$ cat src/rtl/exec_sequencer_pkg.sv
// Shared types and constants for the execution sequencer: state encoding,
// instruction field layout, opcode/alu_op values, rstatus codes, wr_sel values.
// Also provides the instruction decode helper used by the sequencer.
package exec_sequencer_pkg;

  typedef enum logic [2:0] {
    ST_FETCH   = 3'd0,
    ST_DECODE  = 3'd1,
    ST_EXEC    = 3'd2,
    ST_MD_WAIT = 3'd3,
    ST_WB      = 3'd4
  } state_t;

  localparam int         MD_TIMEOUT_DEF  = 40;
  localparam logic [4:0] RSTATUS_REG_DEF = 5'd30;

  localparam logic [4:0] OP_RTYPE = 5'b00000;
  localparam logic [4:0] OP_ADDI  = 5'b00101;

  localparam logic [4:0] ALU_ADD = 5'b00000;
  localparam logic [4:0] ALU_SUB = 5'b00001;
  localparam logic [4:0] ALU_AND = 5'b00010;
  localparam logic [4:0] ALU_OR  = 5'b00011;
  localparam logic [4:0] ALU_SLL = 5'b00100;
  localparam logic [4:0] ALU_SRA = 5'b00101;
  localparam logic [4:0] ALU_MUL = 5'b00110;
  localparam logic [4:0] ALU_DIV = 5'b00111;

  localparam logic [2:0] CODE_ADD  = 3'd1;
  localparam logic [2:0] CODE_ADDI = 3'd2;
  localparam logic [2:0] CODE_SUB  = 3'd3;
  localparam logic [2:0] CODE_MUL  = 3'd4;
  localparam logic [2:0] CODE_DIV  = 3'd5;
  localparam logic [2:0] CODE_TMO  = 3'd6;

  localparam logic [1:0] WR_SEL_ALU     = 2'd0;
  localparam logic [1:0] WR_SEL_MD      = 2'd1;
  localparam logic [1:0] WR_SEL_RSTATUS = 2'd2;

  // Only the instruction fields the sequencer needs are kept in the IR copy.
  typedef struct packed {
    logic [4:0] opcode;   // instr[31:27]
    logic [4:0] rd;       // instr[26:22]
    logic [4:0] alu_op;   // instr[6:2]
  } ir_t;

  typedef struct packed {
    logic       writes;    // supported instruction that produces an Rd result
    logic       is_addi;
    logic       is_md;     // mul or div
    logic       is_div;
    logic       ovf_chk;   // add/addi/sub honour alu_overflow
    logic [2:0] ovf_code;
    logic [4:0] rd;
  } dec_t;

  typedef struct packed {
    logic        ir_en;
    logic        pc_en;
    logic        md_start;
    logic        md_is_div;
    logic        alu_src_imm;
    logic        rf_we;
    logic [4:0]  rf_wr_addr;
    logic [1:0]  wr_sel;
    logic [31:0] rstatus_val;
    logic        busy;
  } out_t;

  function automatic dec_t decode_ir(input ir_t ir);
    dec_t d;
    d    = '0;
    d.rd = ir.rd;
    if (ir.opcode == OP_ADDI) begin
      d.writes   = 1'b1;
      d.is_addi  = 1'b1;
      d.ovf_chk  = 1'b1;
      d.ovf_code = CODE_ADDI;
    end else if (ir.opcode == OP_RTYPE) begin
      case (ir.alu_op)
        ALU_ADD: begin
          d.writes   = 1'b1;
          d.ovf_chk  = 1'b1;
          d.ovf_code = CODE_ADD;
        end
        ALU_SUB: begin
          d.writes   = 1'b1;
          d.ovf_chk  = 1'b1;
          d.ovf_code = CODE_SUB;
        end
        ALU_AND, ALU_OR, ALU_SLL, ALU_SRA: d.writes = 1'b1;
        ALU_MUL: begin
          d.writes = 1'b1;
          d.is_md  = 1'b1;
        end
        ALU_DIV: begin
          d.writes = 1'b1;
          d.is_md  = 1'b1;
          d.is_div = 1'b1;
        end
        default: d = '0;  // unsupported alu_op behaves as NOP
      endcase
    end
    return d;
  endfunction

endpackage

$ cat src/rtl/exec_sequencer_md_wait_counter.sv
// Purpose: counts cycles spent waiting on the mult/div unit; flags terminal count.
// Latency: tc is a decode of the registered count (asserts in the MD_TIMEOUT-th wait cycle).
// Backpressure: none; clear has priority over enable.
// Ports: clock, reset (sync active-low), clear, enable, tc (count == MD_TIMEOUT-1).
module md_wait_counter #(
  parameter int MD_TIMEOUT = 40
) (
  input  logic clock,
  input  logic reset,
  input  logic clear,
  input  logic enable,
  output logic tc
);

  localparam int CW = (MD_TIMEOUT > 2) ? $clog2(MD_TIMEOUT) : 1;

  logic [CW-1:0] count_q;

  always_ff @(posedge clock) begin
    if (!reset) begin
      count_q <= '0;
    end else if (clear) begin
      count_q <= '0;
    end else if (enable) begin
      count_q <= count_q + CW'(1);
    end
  end

  assign tc = (count_q == CW'(MD_TIMEOUT - 1));

endmodule

$ cat src/rtl/exec_sequencer.sv
// Purpose: multi-cycle FETCH/DECODE/EXEC/[MD_WAIT]/WB control FSM; drives IR/PC strobes,
//   RF write control, mult/div start and rstatus exception writes.
// Latency: 4 cycles per ALU/addi/NOP instruction; mul/div add the MD_WAIT cycles.
// Backpressure: stall holds the FSM in FETCH; md_ready (or timeout) releases MD_WAIT.
// Ports: clock, reset (sync active-low), stall, instruction, alu_overflow, md_ready,
//   md_exception in; ir_en, pc_en, md_start, md_is_div, alu_src_imm, rf_we, rf_wr_addr,
//   wr_sel, rstatus_val, busy out (all registered).
module exec_sequencer
  import exec_sequencer_pkg::*;
#(
  parameter int         MD_TIMEOUT  = MD_TIMEOUT_DEF,
  parameter logic [4:0] RSTATUS_REG = RSTATUS_REG_DEF
) (
  input  logic        clock,
  input  logic        reset,
  input  logic        stall,
  input  logic [31:0] instruction,
  input  logic        alu_overflow,
  input  logic        md_ready,
  input  logic        md_exception,
  output logic        ir_en,
  output logic        pc_en,
  output logic        md_start,
  output logic        md_is_div,
  output logic        alu_src_imm,
  output logic        rf_we,
  output logic [4:0]  rf_wr_addr,
  output logic [1:0]  wr_sel,
  output logic [31:0] rstatus_val,
  output logic        busy
);

  state_t     state_q, state_d;
  ir_t        ir_q, ir_d;
  dec_t       dec;
  out_t       out_q, out_d;
  logic       md_clr, md_en, md_tc;
  logic       wb_exc;
  logic [2:0] wb_code;
  logic       unused_instr_bits;

  assign unused_instr_bits = ^{instruction[21:7], instruction[1:0]};

  // State register; outputs are registered alongside so they line up with the state.
  always_ff @(posedge clock) begin
    if (!reset) begin
      state_q <= ST_FETCH;
      ir_q    <= '0;
      out_q   <= '0;
    end else begin
      state_q <= state_d;
      ir_q    <= ir_d;
      out_q   <= out_d;
    end
  end

  // IR copy is taken while in DECODE; decoding the incoming word directly in
  // that cycle lets the EXEC outputs be registered on the DECODE->EXEC edge.
  always_comb begin
    ir_d = ir_q;
    if (state_q == ST_DECODE) begin
      ir_d = '{opcode: instruction[31:27], rd: instruction[26:22], alu_op: instruction[6:2]};
    end
  end

  assign dec = decode_ir(ir_d);

  assign md_clr = (state_q == ST_EXEC);
  assign md_en  = (state_q == ST_MD_WAIT);

  md_wait_counter #(
    .MD_TIMEOUT(MD_TIMEOUT)
  ) u_md_wait_counter (
    .clock (clock),
    .reset (reset),
    .clear (md_clr),
    .enable(md_en),
    .tc    (md_tc)
  );

  // Next-state logic.
  always_comb begin
    state_d = state_q;
    case (state_q)
      ST_FETCH:   if (!stall) state_d = ST_DECODE;
      ST_DECODE:  state_d = ST_EXEC;
      ST_EXEC:    state_d = dec.is_md ? ST_MD_WAIT : ST_WB;
      ST_MD_WAIT: if (md_ready || md_tc) state_d = ST_WB;
      ST_WB:      state_d = ST_FETCH;
      default:    state_d = ST_FETCH;
    endcase
  end

  // Exception resolution for the WB about to be entered. From MD_WAIT, a
  // ready result takes precedence over a coincident timeout.
  always_comb begin
    wb_exc  = 1'b0;
    wb_code = '0;
    if (state_q == ST_MD_WAIT) begin
      if (md_ready) begin
        wb_exc  = md_exception;
        wb_code = dec.is_div ? CODE_DIV : CODE_MUL;
      end else begin
        wb_exc  = 1'b1;
        wb_code = CODE_TMO;
      end
    end else begin
      wb_exc  = dec.ovf_chk && alu_overflow;
      wb_code = dec.ovf_code;
    end
  end

  // Output values for the state being entered.
  always_comb begin
    out_d      = '0;
    out_d.busy = (state_d != ST_FETCH);
    case (state_d)
      ST_DECODE: out_d.ir_en = 1'b1;
      ST_EXEC: begin
        out_d.alu_src_imm = dec.is_addi;
        out_d.md_start    = dec.is_md;
        out_d.md_is_div   = dec.is_div;
      end
      ST_MD_WAIT: out_d.md_is_div = dec.is_div;
      ST_WB: begin
        out_d.pc_en       = 1'b1;
        // addi result is still on the ALU output during WB, so keep the imm operand selected.
        out_d.alu_src_imm = dec.is_addi;
        if (wb_exc) begin
          out_d.rf_we       = 1'b1;
          out_d.rf_wr_addr  = RSTATUS_REG;
          out_d.wr_sel      = WR_SEL_RSTATUS;
          out_d.rstatus_val = {29'd0, wb_code};
        end else if (dec.writes && (dec.rd != 5'd0)) begin
          out_d.rf_we      = 1'b1;
          out_d.rf_wr_addr = dec.rd;
          out_d.wr_sel     = dec.is_md ? WR_SEL_MD : WR_SEL_ALU;
        end
      end
      default: out_d.busy = (state_d != ST_FETCH);
    endcase
  end

  assign ir_en       = out_q.ir_en;
  assign pc_en       = out_q.pc_en;
  assign md_start    = out_q.md_start;
  assign md_is_div   = out_q.md_is_div;
  assign alu_src_imm = out_q.alu_src_imm;
  assign rf_we       = out_q.rf_we;
  assign rf_wr_addr  = out_q.rf_wr_addr;
  assign wr_sel      = out_q.wr_sel;
  assign rstatus_val = out_q.rstatus_val;
  assign busy        = out_q.busy;

endmodule
$ cat config.mk
export PLATFORM = asap7
export DESIGN_NAME = exec_sequencer
export DESIGN_NICKNAME = d
export VERILOG_FILES = /design/src/rtl/exec_sequencer_pkg.sv /design/src/rtl/exec_sequencer_md_wait_counter.sv /design/src/rtl/exec_sequencer.sv
export SDC_FILE = /design/constraint.sdc
export NUM_CORES = 1
export LEC_CHECK = 0
export BUFFER_PORTS_ARGS = -buffer_cell BUFx2_ASAP7_75t_R
export CAP_MARGIN = 40
export CORE_MARGIN = 0.5
export CORE_UTILIZATION = 27
export CORNER = WC
export CTS_BUF_LIST = BUFx16f_ASAP7_75t_R
export CTS_CLUSTER_DIAMETER = 10
export DETAILED_ROUTE_END_ITERATION = 16
export REMOVE_ABC_BUFFERS = 1
export SYNTH_ARGS = -nofsm -noshare
export SYNTH_HDL_FRONTEND = slang
export SYNTH_SLANG_ARGS = --single-unit
export TNS_END_PERCENT = 20
$ cat constraint.sdc
# times in ps, capacitances in fF
create_clock -name clock -period 590 [get_ports clock]
set_clock_uncertainty 20 [all_clocks]
set_input_delay 59 -clock clock [delete_from_list [all_inputs] [get_ports clock]]
set_output_delay 59 -clock clock [all_outputs]
set_load 1 [all_outputs]
Word-level counts from Yosys, hierarchy flattened
Index checks and enable logic that the tools add are counted.

Register bits after elaboration: 70. Bits in latches: 0. RAM bits: 0. Memory bits (read-only): 0. Logic and storage cells: 82. Memories kept: 0.

Add/sub/neg operators: 1. Multiply operators: 0. Divide/modulo/power cells: 0. Order comparisons: 0. Eq/ne operators: 16. Shift-type cells: 0. Mux-type cells: 25. Bitwise gates (word level): 3. Reductions and logical operators: 19.

Operator list (count): $eq A5 B3 Y1 const B (5); $mux W8 (2); $mux W15 (1); $mux W13 (1); $eq A3 B2 Y1 const B (4); $mux W3 (4); $pmux W3 S4 (1); $eq A5 B2 Y1 const B (2); $logic_not A5 Y1 (2); $mux W5 (2); $mux W1 (9); $pmux W4 S2 (1); $reduce_and A2 Y1 (4); $reduce_or A2 Y1 (4); $reduce_or A8 Y1 (1); $add A6 B1 Y6 const B (1); $eq A3 B1 Y1 const B (2); $eq A6 B6 Y1 const B (1); $mux W2 (3); $eq A5 B1 Y1 const B (1); $reduce_bool A5 Y1 (1); $mux W4 (1); $reduce_or A4 Y1 (1); $eq A3 B3 Y1 const B (1); other kinds (6) (9).

Logic depth before layout (Yosys ltp)
Gate-level depths: netlist of the first run.

Word-level depth: 12. Depth in mapped cells: 10.

Cells and area by module
From an unflattened synthesis of the first run, not the netlist that was laid out.

Cells, all modules: 251. Area, all modules: 31.143 sq um.

By module, submodules not included: exec_sequencer (times used 1, cells an instance 221, area an instance 27.148 sq um); md_wait_counter (times used 1, cells an instance 30, area an instance 3.995 sq um).

Least setup slack after synthesis of the first run
OpenSTA, ideal clock, no wires.

Kind: reg2reg. From: register state_q[1]. To: register out_q, in the netlist rstatus_val[1]. Library setup time: 7.9 ps. Arrival: 495.8 ps. Data required time: 562.1 ps. Slack: 66.3 ps. Stages on the path, launching flop included: 10. Period minus slack after synthesis: 523.7 ps. Cells stage by stage: DFFHQNx1 > INVx1 > OR3x1 > BUFx3 > AO21x1 > AO32x1 > OA211x2 > BUFx6f > OA211x2 > BUFx6f.

Longest elaborated chain between the ends: 11.

Ends and longest elaborated chain: start: declaration (RTL line exec_sequencer.sv:33) `state_t state_q, state_d;`; start signal: assignment (RTL line exec_sequencer.sv:51) `state_q <= state_d;`; $eq A3 B1 Y1 (RTL line exec_sequencer.sv:61, exec_sequencer.sv:84); $mux W15 (RTL line exec_sequencer.sv:61) `if (state_q == ST_DECODE) begin`; $eq A5 B3 Y1 (RTL line exec_sequencer_pkg.sv:80) `case (ir.alu_op)`; $reduce_or A2 Y1 (no source line); $mux W1 (RTL line exec_sequencer_pkg.sv:80); $mux W13 (RTL line exec_sequencer_pkg.sv:79) `end else if (ir.opcode == OP_RTYPE) begin`; $mux W2 (RTL line exec_sequencer_pkg.sv:74) `if (ir.opcode == OP_ADDI) begin`; $mux W3 (RTL line exec_sequencer.sv:87) `ST_EXEC: state_d = dec.is_md ? ST_MD_WAIT : ST_WB;`; $pmux W3 S4 (RTL line exec_sequencer.sv:84) `case (state_q)`; $eq A3 B3 Y1 (RTL line exec_sequencer.sv:117) `case (state_d)`; $reduce_and A3 Y1 (no source line); end signal: assignment (RTL line exec_sequencer.sv:53) `out_q <= out_d;`; end: declaration (RTL line exec_sequencer.sv:36) `out_t out_q, out_d;`.

Several ways; a longest one is shown, not always the timed one. A chain may end at the register's enable or synchronous reset.

Worst setup path in the final report of the first run
Ends and elaborated chain as after synthesis.

==> results of run 1 <==
## placed cells by master, fill, tap and decap left out, drive strengths merged, types with 4 or more instances in the layout
master  instances
BUF            45
DFFHQN         40
TIELO          29
INV            29
AO21           21
AND3           15
AND2           15
NAND2          14
OA211          11
NOR2            8
OR3             8
OA21            8
AND4            7
OR2             6
OAI21           4
## metal layers
layer	track usage, %	up-vias	share of wire, %
M6	0	0	0
M1	-	818	-
M2	10.6	994	43
M7	0	-	0
M5	2.33	0	5.1
M3	8.29	115	43
M4	2.44	38	8.8
## logic make-up (layout without fill, tap and decap cells)
family	after synthesis	after routing	synth area share, %
buffers and inverters	72	74	16.0
and+or+nand+nor	77	77	23.5
AOI/OAI and AO/OA	55	55	20.6
other	1	29	0.147
DFF	40	40	39.2
xor gates and xnor gates	1	1	0.539
## critical path, stage by stage, from the launching register on
cell	delay [ps]
DFFHQNx1_ASAP7_75t_R	116
INVx1_ASAP7_75t_R	60
OR3x1_ASAP7_75t_R	83
AO21x1_ASAP7_75t_R	51
AO32x1_ASAP7_75t_R	60
OA211x2_ASAP7_75t_R	73
OA211x2_ASAP7_75t_R	63
## how the worst min path moves through the flow
stage | startpoint | end | slack, ps | cells after the start
after detailed placement | u_md_wait_counter.count_q[1] | u_md_wait_counter.count_q[1] | 79 | 2
final | instruction[5] | ir_q[3] | 38 | 2
after global routing | instruction[5] | ir_q[3] | 37 | 2
after global placement | u_md_wait_counter.count_q[1] | u_md_wait_counter.count_q[1] | 76 | 2
after CTS | instruction[5] | ir_q[3] | 37 | 2
after floorplan | reset | ir_q[11] | 42 | 1
## power by group
part           total, mW  internal (mW)  switching [mW]
clock network     0.0719         0.0468          0.0251
logic             0.0241         0.0114          0.0125
registers         0.0690         0.0672         0.00165
total              0.165          0.125          0.0392
## metrics by stage
| step | hold slack, ps | setup slack, ps |
|---|---|---|
| 4_1_cts | 37.1 | 59.0 |
| 3_5_place_dp | 78.8 | 64.0 |
| 2_1_floorplan | 41.9 | 18.9 |
| 3_3_place_gp | 76.3 | 66.5 |
| 6_report | 38.1 | 55.5 |
| 5_1_grt | 36.7 | 44.7 |
## area by class of cell
class,count,area [µm²]
fillers,494,72.7
repair buffers,40,2.92
multi-input cells,133,13.3
tie cells,29,1.27
flip-flops and latches,40,11.7
clock buffers,5,1.60
well taps,76,2.22
clock inverters,3,0.175
inverters,26,1.17
## sequential cells by signal, summed over array words and instances, names as in the netlist
name / flops
md_is_div: 1
u_md_wait_counter.count_q: 6
alu_src_imm: 1
md_start: 1
rf_we: 1
rf_wr_addr: 5
state_q: 3
rstatus_val: 3
busy: 1
ir_q: 15
ir_en: 1
wr_sel: 2
==> results.py, run 1 <==
metrics = {
    "synth": {
        "post-synth-top-area-cell": "DFFHQNx1_ASAP7_75t_R",
        "ys_dominant_reg_cell": "DFFHQNx1_ASAP7_75t_R",
        "most_frequent_cell_after_synthesis": "BUFx2_ASAP7_75t_R",
        "area_share_of_the_leading_cell_type_in_the_synthesized_netlist_pct": 39.2,
        "synthesis.area_per_instance_um2": 0.121,
        "yosysSeqAreaShare_pct": 39.2,
        "netlist-cell-type-count": 30,
        "synthTopCellsByCount": "BUFx2_ASAP7_75t_R (42), DFFHQNx1_ASAP7_75t_R (40), INVx1_ASAP7_75t_R (24), AO21x1_ASAP7_75t_R (21)",
        "synth-warning-count": 1,
        "post_synth_instance_area_um2": 29.7,
        "ys_ff_latch": 40,
        "leading_cell_types_by_total_area_after_synthesis": "DFFHQNx1_ASAP7_75t_R (39%), BUFx2_ASAP7_75t_R (10%), AO21x1_ASAP7_75t_R (6.2%)",
        "asyncSetResetFlopFracSynth_pct": 0,
        "synthesis.instances": 246,
    },
    "grt": {
        "globalRouteTotalUtil_pct": 4.77,
        "globalRoute.totalOverflow": 0,
        "grt_pass1_wl_um": 831,
        "grt_max_degree": 23,
        "grt_pass1_vias": 1876,
    },
    "clock_network": {
        "cts_tree": "built",
        "number_of_sinks_driven_by_the_clock_tree": 40,
        "clock_insertion_delay_at_the_later_pin_of_the_skew_report_ps": 55,
        "tritoncts.num_buffers": 5,
        "clk_pin_slew_ps": 15,
        "cts_repair_resize_count": 0,
        "hold_buffers": 0,
        "htreeDepth": 2,
        "cts_root_buffer": "BUFx16f_ASAP7_75t_R",
        "clock_tree.buffer_depth": 2,
        "post_cts.repair.setup_buffers": 0,
    },
    "sta": {
        "max_clock_freq_mhz": 1870,
        "final.setup.tns_ps": 0,
        "worst_pin_slew_ps": 147,
        "slew_headroom_pct": 54.1,
        "drv_slew": 0,
        "setup_viol_count_final": 0,
        "hold_viol_final": 0,
        "final_worst_path_period_share_pct": 90.6,
        "setup_repair_after_global_routing_missed_its_margin": "no",
        "final.min_clock_period_ps": 534,
    },
    "drt": {
        "postRouteWirelength_um": 509,
        "drtPass1Iterations": 2,
        "wl_m4_um": 45,
        "via_count": 1965,
        "wl_per_cell_um": 1.45,
        "drc": 0,
        "post_drt_via_cell_ratio": 5.58,
        "drt-initial-drc-count": 47,
        "route.antenna.remaining_nets": 0,
        "wl_m3_um": 220,
        "routedLengthm2_um": 217,
    },
    "worst_setup_path": {
        "rr_endpoint": "rstatus_val[1]",
        "worst_ep_required_time_ps": 620,
        "worstReg2RegStart": "state_q[1]",
        "worst-r2r-setup-slack_ps": 56,
        "reg2regPathDepth": 6,
        "startpoint_type": "register",
        "classification_of_the_worst_setup_path": "register to register",
        "kind_of_end_point_of_the_critical_path": "register",
        "crit_start": "state_q[1]",
        "data_arrival_time_of_the_worst_path_ps": 564,
        "cp_max_fo": 9,
        "worst_setup_path_endpoint": "rstatus_val[1]",
    },
    "floorplan": {
        "ios": 84,
        "die_height_um": 11.5,
        "die_area_um2": 132,
        "initial_core_util_pct": 27.8,
        "placeableCoreArea_um2": 107,
        "row_count": 38,
        "die_width_um": 11.5,
    },
    "final_layout": {
        "finalCoreUtilization_pct": 32.1,
        "layout.cell_area.non_filler_um2": 34.3,
        "area_growth_syn_to_fin_pct": 15.3,
        "fin_nets": 313,
        "drive_above_1_share_pct": 34.1,
        "post_layout_nonfiller_instances": 352,
        "insertedDiodeCount": 0,
    },
    "place": {
        "dp.cells": 344,
        "placement.io_buffers": 37,
        "place_hpwl_um": 392,
        "gp_congestion": 0.529,
        "placement.cell_area_um2": 32.5,
    },
    "pwr": {
        "power_leakage_nw": 416,
        "total_power_mw": 0.165,
        "power_per_cell_area_nw_per_um2": 4810,
        "ir_drop_uv": 2050,
    },
    "outcome": {
        "run_status": "complete, no violations",
    },
    "min_path": {
        "holdCritPathClass": "input port to register",
    },
    "job": {
        "maxCapViolCount": 0,
    },
}
(Power assumes the default switching activity.)
==> run 2, diff against run 1 <==
- ABC_AREA: not set -> 1
==> run 2 against run 1 <==
Net effect:
- power up 5.2%
- worst setup slack worse by 14 ps
- die area up 1.4%
- clock-buffer cell count unchanged
- maximum frequency down 2.6%
- largest cell class unchanged
==> results.py, run 2 <==
metrics = {
    "synth": {
        "synthTopCellsByCount": "DFFHQNx1_ASAP7_75t_R (40), INVx1_ASAP7_75t_R (39), NOR2x1_ASAP7_75t_R (36), BUFx2_ASAP7_75t_R (30), NAND2x1_ASAP7_75t_R (17)",
        "synth-warning-count": 1,
        "asyncSetResetFlopFracSynth_pct": 0,
        "post_synth_instance_area_um2": 30.2,
        "most_frequent_cell_after_synthesis": "DFFHQNx1_ASAP7_75t_R",
        "synthesis.area_per_instance_um2": 0.118,
        "synthesis.instances": 255,
        "ys_ff_latch": 40,
        "ys_dominant_reg_cell": "DFFHQNx1_ASAP7_75t_R",
        "post-synth-top-area-cell": "DFFHQNx1_ASAP7_75t_R",
        "leading_cell_types_by_total_area_after_synthesis": "DFFHQNx1_ASAP7_75t_R (39%), NOR2x1_ASAP7_75t_R (10%), BUFx2_ASAP7_75t_R (7.2%)",
        "area_share_of_the_leading_cell_type_in_the_synthesized_netlist_pct": 38.6,
        "netlist-cell-type-count": 28,
        "yosysSeqAreaShare_pct": 38.6,
    },
    "drt": {
        "route.antenna.remaining_nets": 0,
        "via_count": 1903,
        "drt-initial-drc-count": 15,
        "post_drt_via_cell_ratio": 4.98,
        "wl_per_cell_um": 1.25,
        "drc": 0,
        "postRouteWirelength_um": 477,
        "drtPass1Iterations": 4,
    },
    "sta": {
        "final.setup.tns_ps": 0,
        "max_clock_freq_mhz": 1820,
        "slew_headroom_pct": 56.9,
        "worst_pin_slew_ps": 138,
        "finalHoldWorstSlack_ps": 26.9,
        "hold_viol_final": 0,
        "drv_slew": 0,
        "setup_slack_ps": 41.2,
        "final_worst_path_period_share_pct": 93.0,
        "setup_viol_count_final": 0,
        "final.min_clock_period_ps": 549,
        "setup_repair_after_global_routing_missed_its_margin": "no",
    },
    "floorplan": {
        "die_width_um": 11.6,
        "initial_core_util_pct": 27.2,
        "placeableCoreArea_um2": 111,
        "row_count": 39,
        "die_height_um": 11.6,
        "ios": 84,
        "die_area_um2": 134,
    },
    "worst_setup_path": {
        "worst_ep_required_time_ps": 616,
        "kind_of_end_point_of_the_critical_path": "register",
        "cp_max_fo": 18,
        "critical-path-max-stage-delay_ps": 103,
        "slowest_stage": "DFFHQNx1_ASAP7_75t_R",
        "timing.critical_path.mode_cell": "NAND2x2_ASAP7_75t_R",
        "cp_cell_sequence": "NAND2x2 -> NOR2x2 -> INVx5 -> OAI21x1 -> NAND2x2 -> NOR2x2 -> NAND2x2 -> OAI21x1 -> NAND2x1 -> AOI21x1 -> INVx2 -> NOR3x1",
        "worst_path_dominant_cell_family": "simple AND/OR/NAND/NOR gates",
        "data_arrival_time_of_the_worst_path_ps": 575,
        "startpoint_type": "register",
        "cp.buffers_inverters": 2,
        "worst-r2r-setup-slack_ps": 41,
        "classification_of_the_worst_setup_path": "register to register",
    },
    "pwr": {
        "power_per_cell_area_nw_per_um2": 4770,
        "ir_drop_uv": 2150,
        "power_leakage_nw": 429,
        "total_power_mw": 0.174,
    },
    "job": {
        "maxCapViolCount": 0,
    },
    "final_layout": {
        "layout.cell_area.non_filler_um2": 36.4,
        "post_layout_nonfiller_instances": 382,
        "largest_register": "ir_q",
        "area.sequential_um2": 11.7,
        "area_growth_syn_to_fin_pct": 20.7,
        "insertedDiodeCount": 0,
        "drive_above_1_share_pct": 27.6,
        "n_fill_cell": 571,
        "fin_nets": 341,
        "finalCoreUtilization_pct": 32.8,
        "multi_input_area_um2": 14.0,
        "largest_register_ffs": 15,
        "layout.cells.most_common": "BUFx2_ASAP7_75t_R",
        "commonest_cells_after_routing_fill_and_taps_aside": "BUFx2_ASAP7_75t_R (43), DFFHQNx1_ASAP7_75t_R (40), INVx1_ASAP7_75t_R (39), NOR2x1_ASAP7_75t_R (36), TIELOx1_ASAP7_75t_R (29)",
    },
    "place": {
        "pre_cts_ws_ps": -1.63,
        "place_hpwl_um": 385,
        "placement.io_buffers": 37,
        "gp_congestion": 0.524,
        "dp.cells": 369,
        "placement.cell_area_um2": 34.1,
    },
    "grt": {
        "grt_pass1_vias": 1845,
        "globalRoute.totalOverflow": 0,
        "globalRouteTotalUtil_pct": 4.42,
        "grt_pass1_wl_um": 778,
        "grt_max_degree": 19,
    },
    "clock_network": {
        "clk_pin_slew_ps": 16,
        "hold_buffers": 0,
        "cts_tree": "built",
        "htreeDepth": 2,
        "clock_insertion_delay_at_the_later_pin_of_the_skew_report_ps": 56,
        "clock_tree.buffer_depth": 2,
        "cts_repair_resize_count": 0,
        "tritoncts.num_buffers": 5,
        "cts_root_buffer": "BUFx16f_ASAP7_75t_R",
        "number_of_sinks_driven_by_the_clock_tree": 40,
    },
    "min_path": {
        "holdCritPathClass": "input port to register",
    },
    "outcome": {
        "run_status": "complete, no violations",
    },
}
[run 2: report_power, final]
group          internal [mW]  total [mW]  switching (mW)
Clock                 0.0472      0.0731          0.0259
Sequential            0.0676      0.0687        0.000953
Combinational         0.0118      0.0318          0.0197
Total                  0.127       0.174          0.0465
[run 2: cells by family (layout without fill, tap and decap cells)]
| family | Yosys count | after routing | share of synthesized area (%) |
|---|---|---|---|
| compound gates | 39 | 40 | 13.9 |
| buf+inv | 77 | 97 | 15.3 |
| flops | 40 | 40 | 38.6 |
| other cells | 1 | 29 | 0.145 |
| simple gates | 98 | 98 | 32.0 |
[run 2: timing repair]
action                                  in CTS  in global routing
setup buffers                                2                  2
endpoints found under the setup margin       3                  9
pin swaps                                    1                  2
cloned                                       0                  1
[run 2: path summary, 6_finish.rpt]
path                           startpoint  cells past startpoint                            to
min                       instruction[31]                      3                      ir_q[14]
max                            state_q[2]                     12                rstatus_val[0]
max reg2reg                    state_q[2]                     12                rstatus_val[0]
min reg2reg  u_md_wait_counter.count_q[5]                      1  u_md_wait_counter.count_q[5]
[run 2: final cells by class]
type	count	share of cell area (%)
Inverter	45	5.88
Tie cell	29	3.48
Multi-Input combinational cell	138	38.4
Clock buffer	5	4.40
Clock inverter	3	0.600
Timing Repair Buffer	44	9.01
Tap cell	78	6.25
Sequential cell	40	32.0
[run 2: worst register-to-register path, delay by kind of cell (launching register included)]
kind,cells,stage delay (ps)
simple gates,7,249
flops,1,103
compound gates,3,97
buf+inv,2,70
[run 2: metal layers]
layer	wire, µm	vias up	global-route usage (%)
M1	-	827	-
M2	207	942	10.1
M3	204	100	8.08
M4	38	34	1.76
M5	26	0	1.94
M6	0	0	0
M7	0	-	0
==> run 3, diff against run 2 <==
- clock period: 590 -> 570 ps (I/O delays scaled with it)
==> run 3 against run 2 <==
Net effect:
- sequential share of layout area decreased by 0.090 points
- global-route usage grew 0.12 points
- die area is the same
- critical endpoint is now rstatus_val[1]
- largest power group unchanged
- highest routed layer unchanged
==> results.py, run 3 (synthesis gave the netlist of run 2 again) <==
metrics = {
    "pwr": {
        "internal-power_mw": 0.131,
        "net-switching-power_mw": 0.0472,
        "share_clk_of_total_power_pct": 41.5,
        "switching_share_of_power_pct": 26.5,
        "total_power_mw": 0.178,
        "power_per_cell_area_nw_per_um2": 4880,
        "ir_drop_uv": 1500,
        "combinational_share_of_power_pct": 18.6,
        "power_leakage_nw": 430,
        "power.share.sequential_pct": 39.9,
    },
    "sta": {
        "hold_viol_final": 0,
        "drv_slew": 0,
        "setup_viol_count_final": 0,
        "slew_headroom_pct": 65.3,
        "worst_pin_slew_ps": 111,
        "final_worst_path_period_share_pct": 94.8,
        "setup_slack_ps": 29.6,
        "final.min_clock_period_ps": 540,
        "max_clock_freq_mhz": 1850,
    },
    "drt": {
        "post_drt_via_cell_ratio": 4.95,
        "drt-initial-drc-count": 34,
        "via_count": 1901,
        "wl_per_cell_um": 1.24,
        "route.antenna.remaining_nets": 0,
        "drtPass1Iterations": 4,
        "drc": 0,
        "postRouteWirelength_um": 476,
    },
    "final_layout": {
        "largest_register": "ir_q",
        "largest_register_ffs": 15,
        "insertedDiodeCount": 0,
        "layout.cell_area.non_filler_um2": 36.5,
        "fin_nets": 343,
        "commonest_cells_after_routing_fill_and_taps_aside": "BUFx2_ASAP7_75t_R (45), DFFHQNx1_ASAP7_75t_R (40), INVx1_ASAP7_75t_R (39), NOR2x1_ASAP7_75t_R (36), TIELOx1_ASAP7_75t_R (29)",
        "drive_above_1_share_pct": 28.1,
        "layout.cells.most_common": "BUFx2_ASAP7_75t_R",
        "area_growth_syn_to_fin_pct": 21.0,
    },
    "floorplan": {
        "initial_core_util_pct": 27.2,
        "die_area_um2": 134,
        "ios": 84,
        "placeableCoreArea_um2": 111,
        "die_width_um": 11.6,
        "die_height_um": 11.6,
        "row_count": 39,
    },
    "worst_setup_path": {
        "startpoint_type": "register",
        "cp_max_fo": 18,
        "data_arrival_time_of_the_worst_path_ps": 566,
        "worst_ep_required_time_ps": 595,
        "kind_of_end_point_of_the_critical_path": "register",
        "classification_of_the_worst_setup_path": "register to register",
    },
    "grt": {
        "globalRoute.totalOverflow": 0,
        "grt_max_degree": 19,
        "globalRouteTotalUtil_pct": 4.54,
        "grt_pass1_wl_um": 786,
        "grt_pass1_vias": 1834,
    },
    "clock_network": {
        "tritoncts.num_buffers": 5,
        "htreeDepth": 2,
        "clk_pin_slew_ps": 15,
        "cts_tree": "built",
        "clock_insertion_delay_at_the_later_pin_of_the_skew_report_ps": 56,
        "cts_repair_resize_count": 0,
        "clock_tree.buffer_depth": 2,
        "number_of_sinks_driven_by_the_clock_tree": 40,
        "cts_root_buffer": "BUFx16f_ASAP7_75t_R",
    },
    "place": {
        "gp_congestion": 0.534,
        "place_hpwl_um": 386,
        "placement.cell_area_um2": 34.3,
        "placement.io_buffers": 37,
        "pre_cts_ws_ps": -12.5,
    },
    "min_path": {
        "holdCritPathClass": "input port to register",
    },
    "outcome": {
        "run_status": "complete, no violations",
    },
    "job": {
        "maxCapViolCount": 0,
    },
}
[run 3: changes by cell type in the layout (fill, tap and decap cells not counted), sizes merged]
cell  previous run  this run
BUF             49        51
[run 3: repair_timing]
| action | in CTS | in global routing |
|---|---|---|
| hold buffers | 0 | 0 |
| pin swaps | 1 | 2 |
| cloned | 0 | 1 |
| setup buffers | 1 | 3 |
| setup endpoints to repair | 11 | 12 |
[run 3: worst max-delay path, stage by stage, from the launching register on]
cell	delay, ps
DFFHQNx1_ASAP7_75t_R	105
NAND2x2_ASAP7_75t_R	42
NOR2x2_ASAP7_75t_R	39
INVx5_ASAP7_75t_R	40
OAI21x1_ASAP7_75t_R	34
NAND2x2_ASAP7_75t_R	29
NOR2x2_ASAP7_75t_R	32
NAND2x2_ASAP7_75t_R	36
OAI21x1_ASAP7_75t_R	21
NAND2x1_ASAP7_75t_R	33
AOI21x1_ASAP7_75t_R	40
INVx2_ASAP7_75t_R	31
NOR3x1_ASAP7_75t_R	22
[run 3: final timing paths]
path                            depth (start not counted)                            to                          from  slack [ps]
worst min-delay path                                    2                     md_is_div                         reset          23
worst min register to register                          1  u_md_wait_counter.count_q[5]  u_md_wait_counter.count_q[5]          68
worst max register to register                         12                rstatus_val[1]                    state_q[2]          30
worst max-delay path                                   12                rstatus_val[1]                    state_q[2]          30
[run 3: power by group through the flow]
stage	clock network (mW)	registers [mW]	logic [mW]
finish	0.0741	0.0711	0.0331
global route	0.0777	0.0711	0.0352
CTS	0.0749	0.0711	0.0328
detailed placement	0	0.0727	0.0326
global placement	0	0.0727	0.0324
floorplan	0	0.0729	0.0267
[run 3: final cells by class]
| class | count | area, µm² |
|---|---|---|
| timing repair buffer | 46 | 3.43 |
| multi-input combinational | 138 | 14.0 |
| sequential | 40 | 11.7 |
| clock buffer | 5 | 1.60 |
| inverter | 45 | 2.14 |
| tap | 78 | 2.27 |
| clock inverter | 3 | 0.175 |
| tie | 29 | 1.27 |
| fill | 551 | 74.4 |
[run 3: through the flow]
| stage | utilization, % | TNS, ps | hold WS [ps] | std cells |
|---|---|---|---|---|
| 2_1_floorplan | - | -16.2 | 40.9 | 251 |
| 3_3_place_gp | 30.9 | -40.9 | 67.5 | 371 |
| 3_5_place_dp | 30.9 | -90.2 | 68.2 | 371 |
| 4_1_cts | 32.6 | 0 | 21.1 | 380 |
| 5_1_grt | 32.9 | -0.656 | 22.3 | 384 |
| 6_report | 32.9 | 0 | 22.9 | 384 |
[run 3: metal layers]
| layer | wire length [µm] | up-vias | global-route usage [%] |
|---|---|---|---|
| M6 | 0 | 0 | 0 |
| M1 | - | 831 | - |
| M2 | 200 | 935 | 10.4 |
| M5 | 20 | 0 | 1.81 |
| M7 | 0 | - | 0 |
| M3 | 213 | 100 | 8.13 |
| M4 | 42 | 35 | 2.20 |
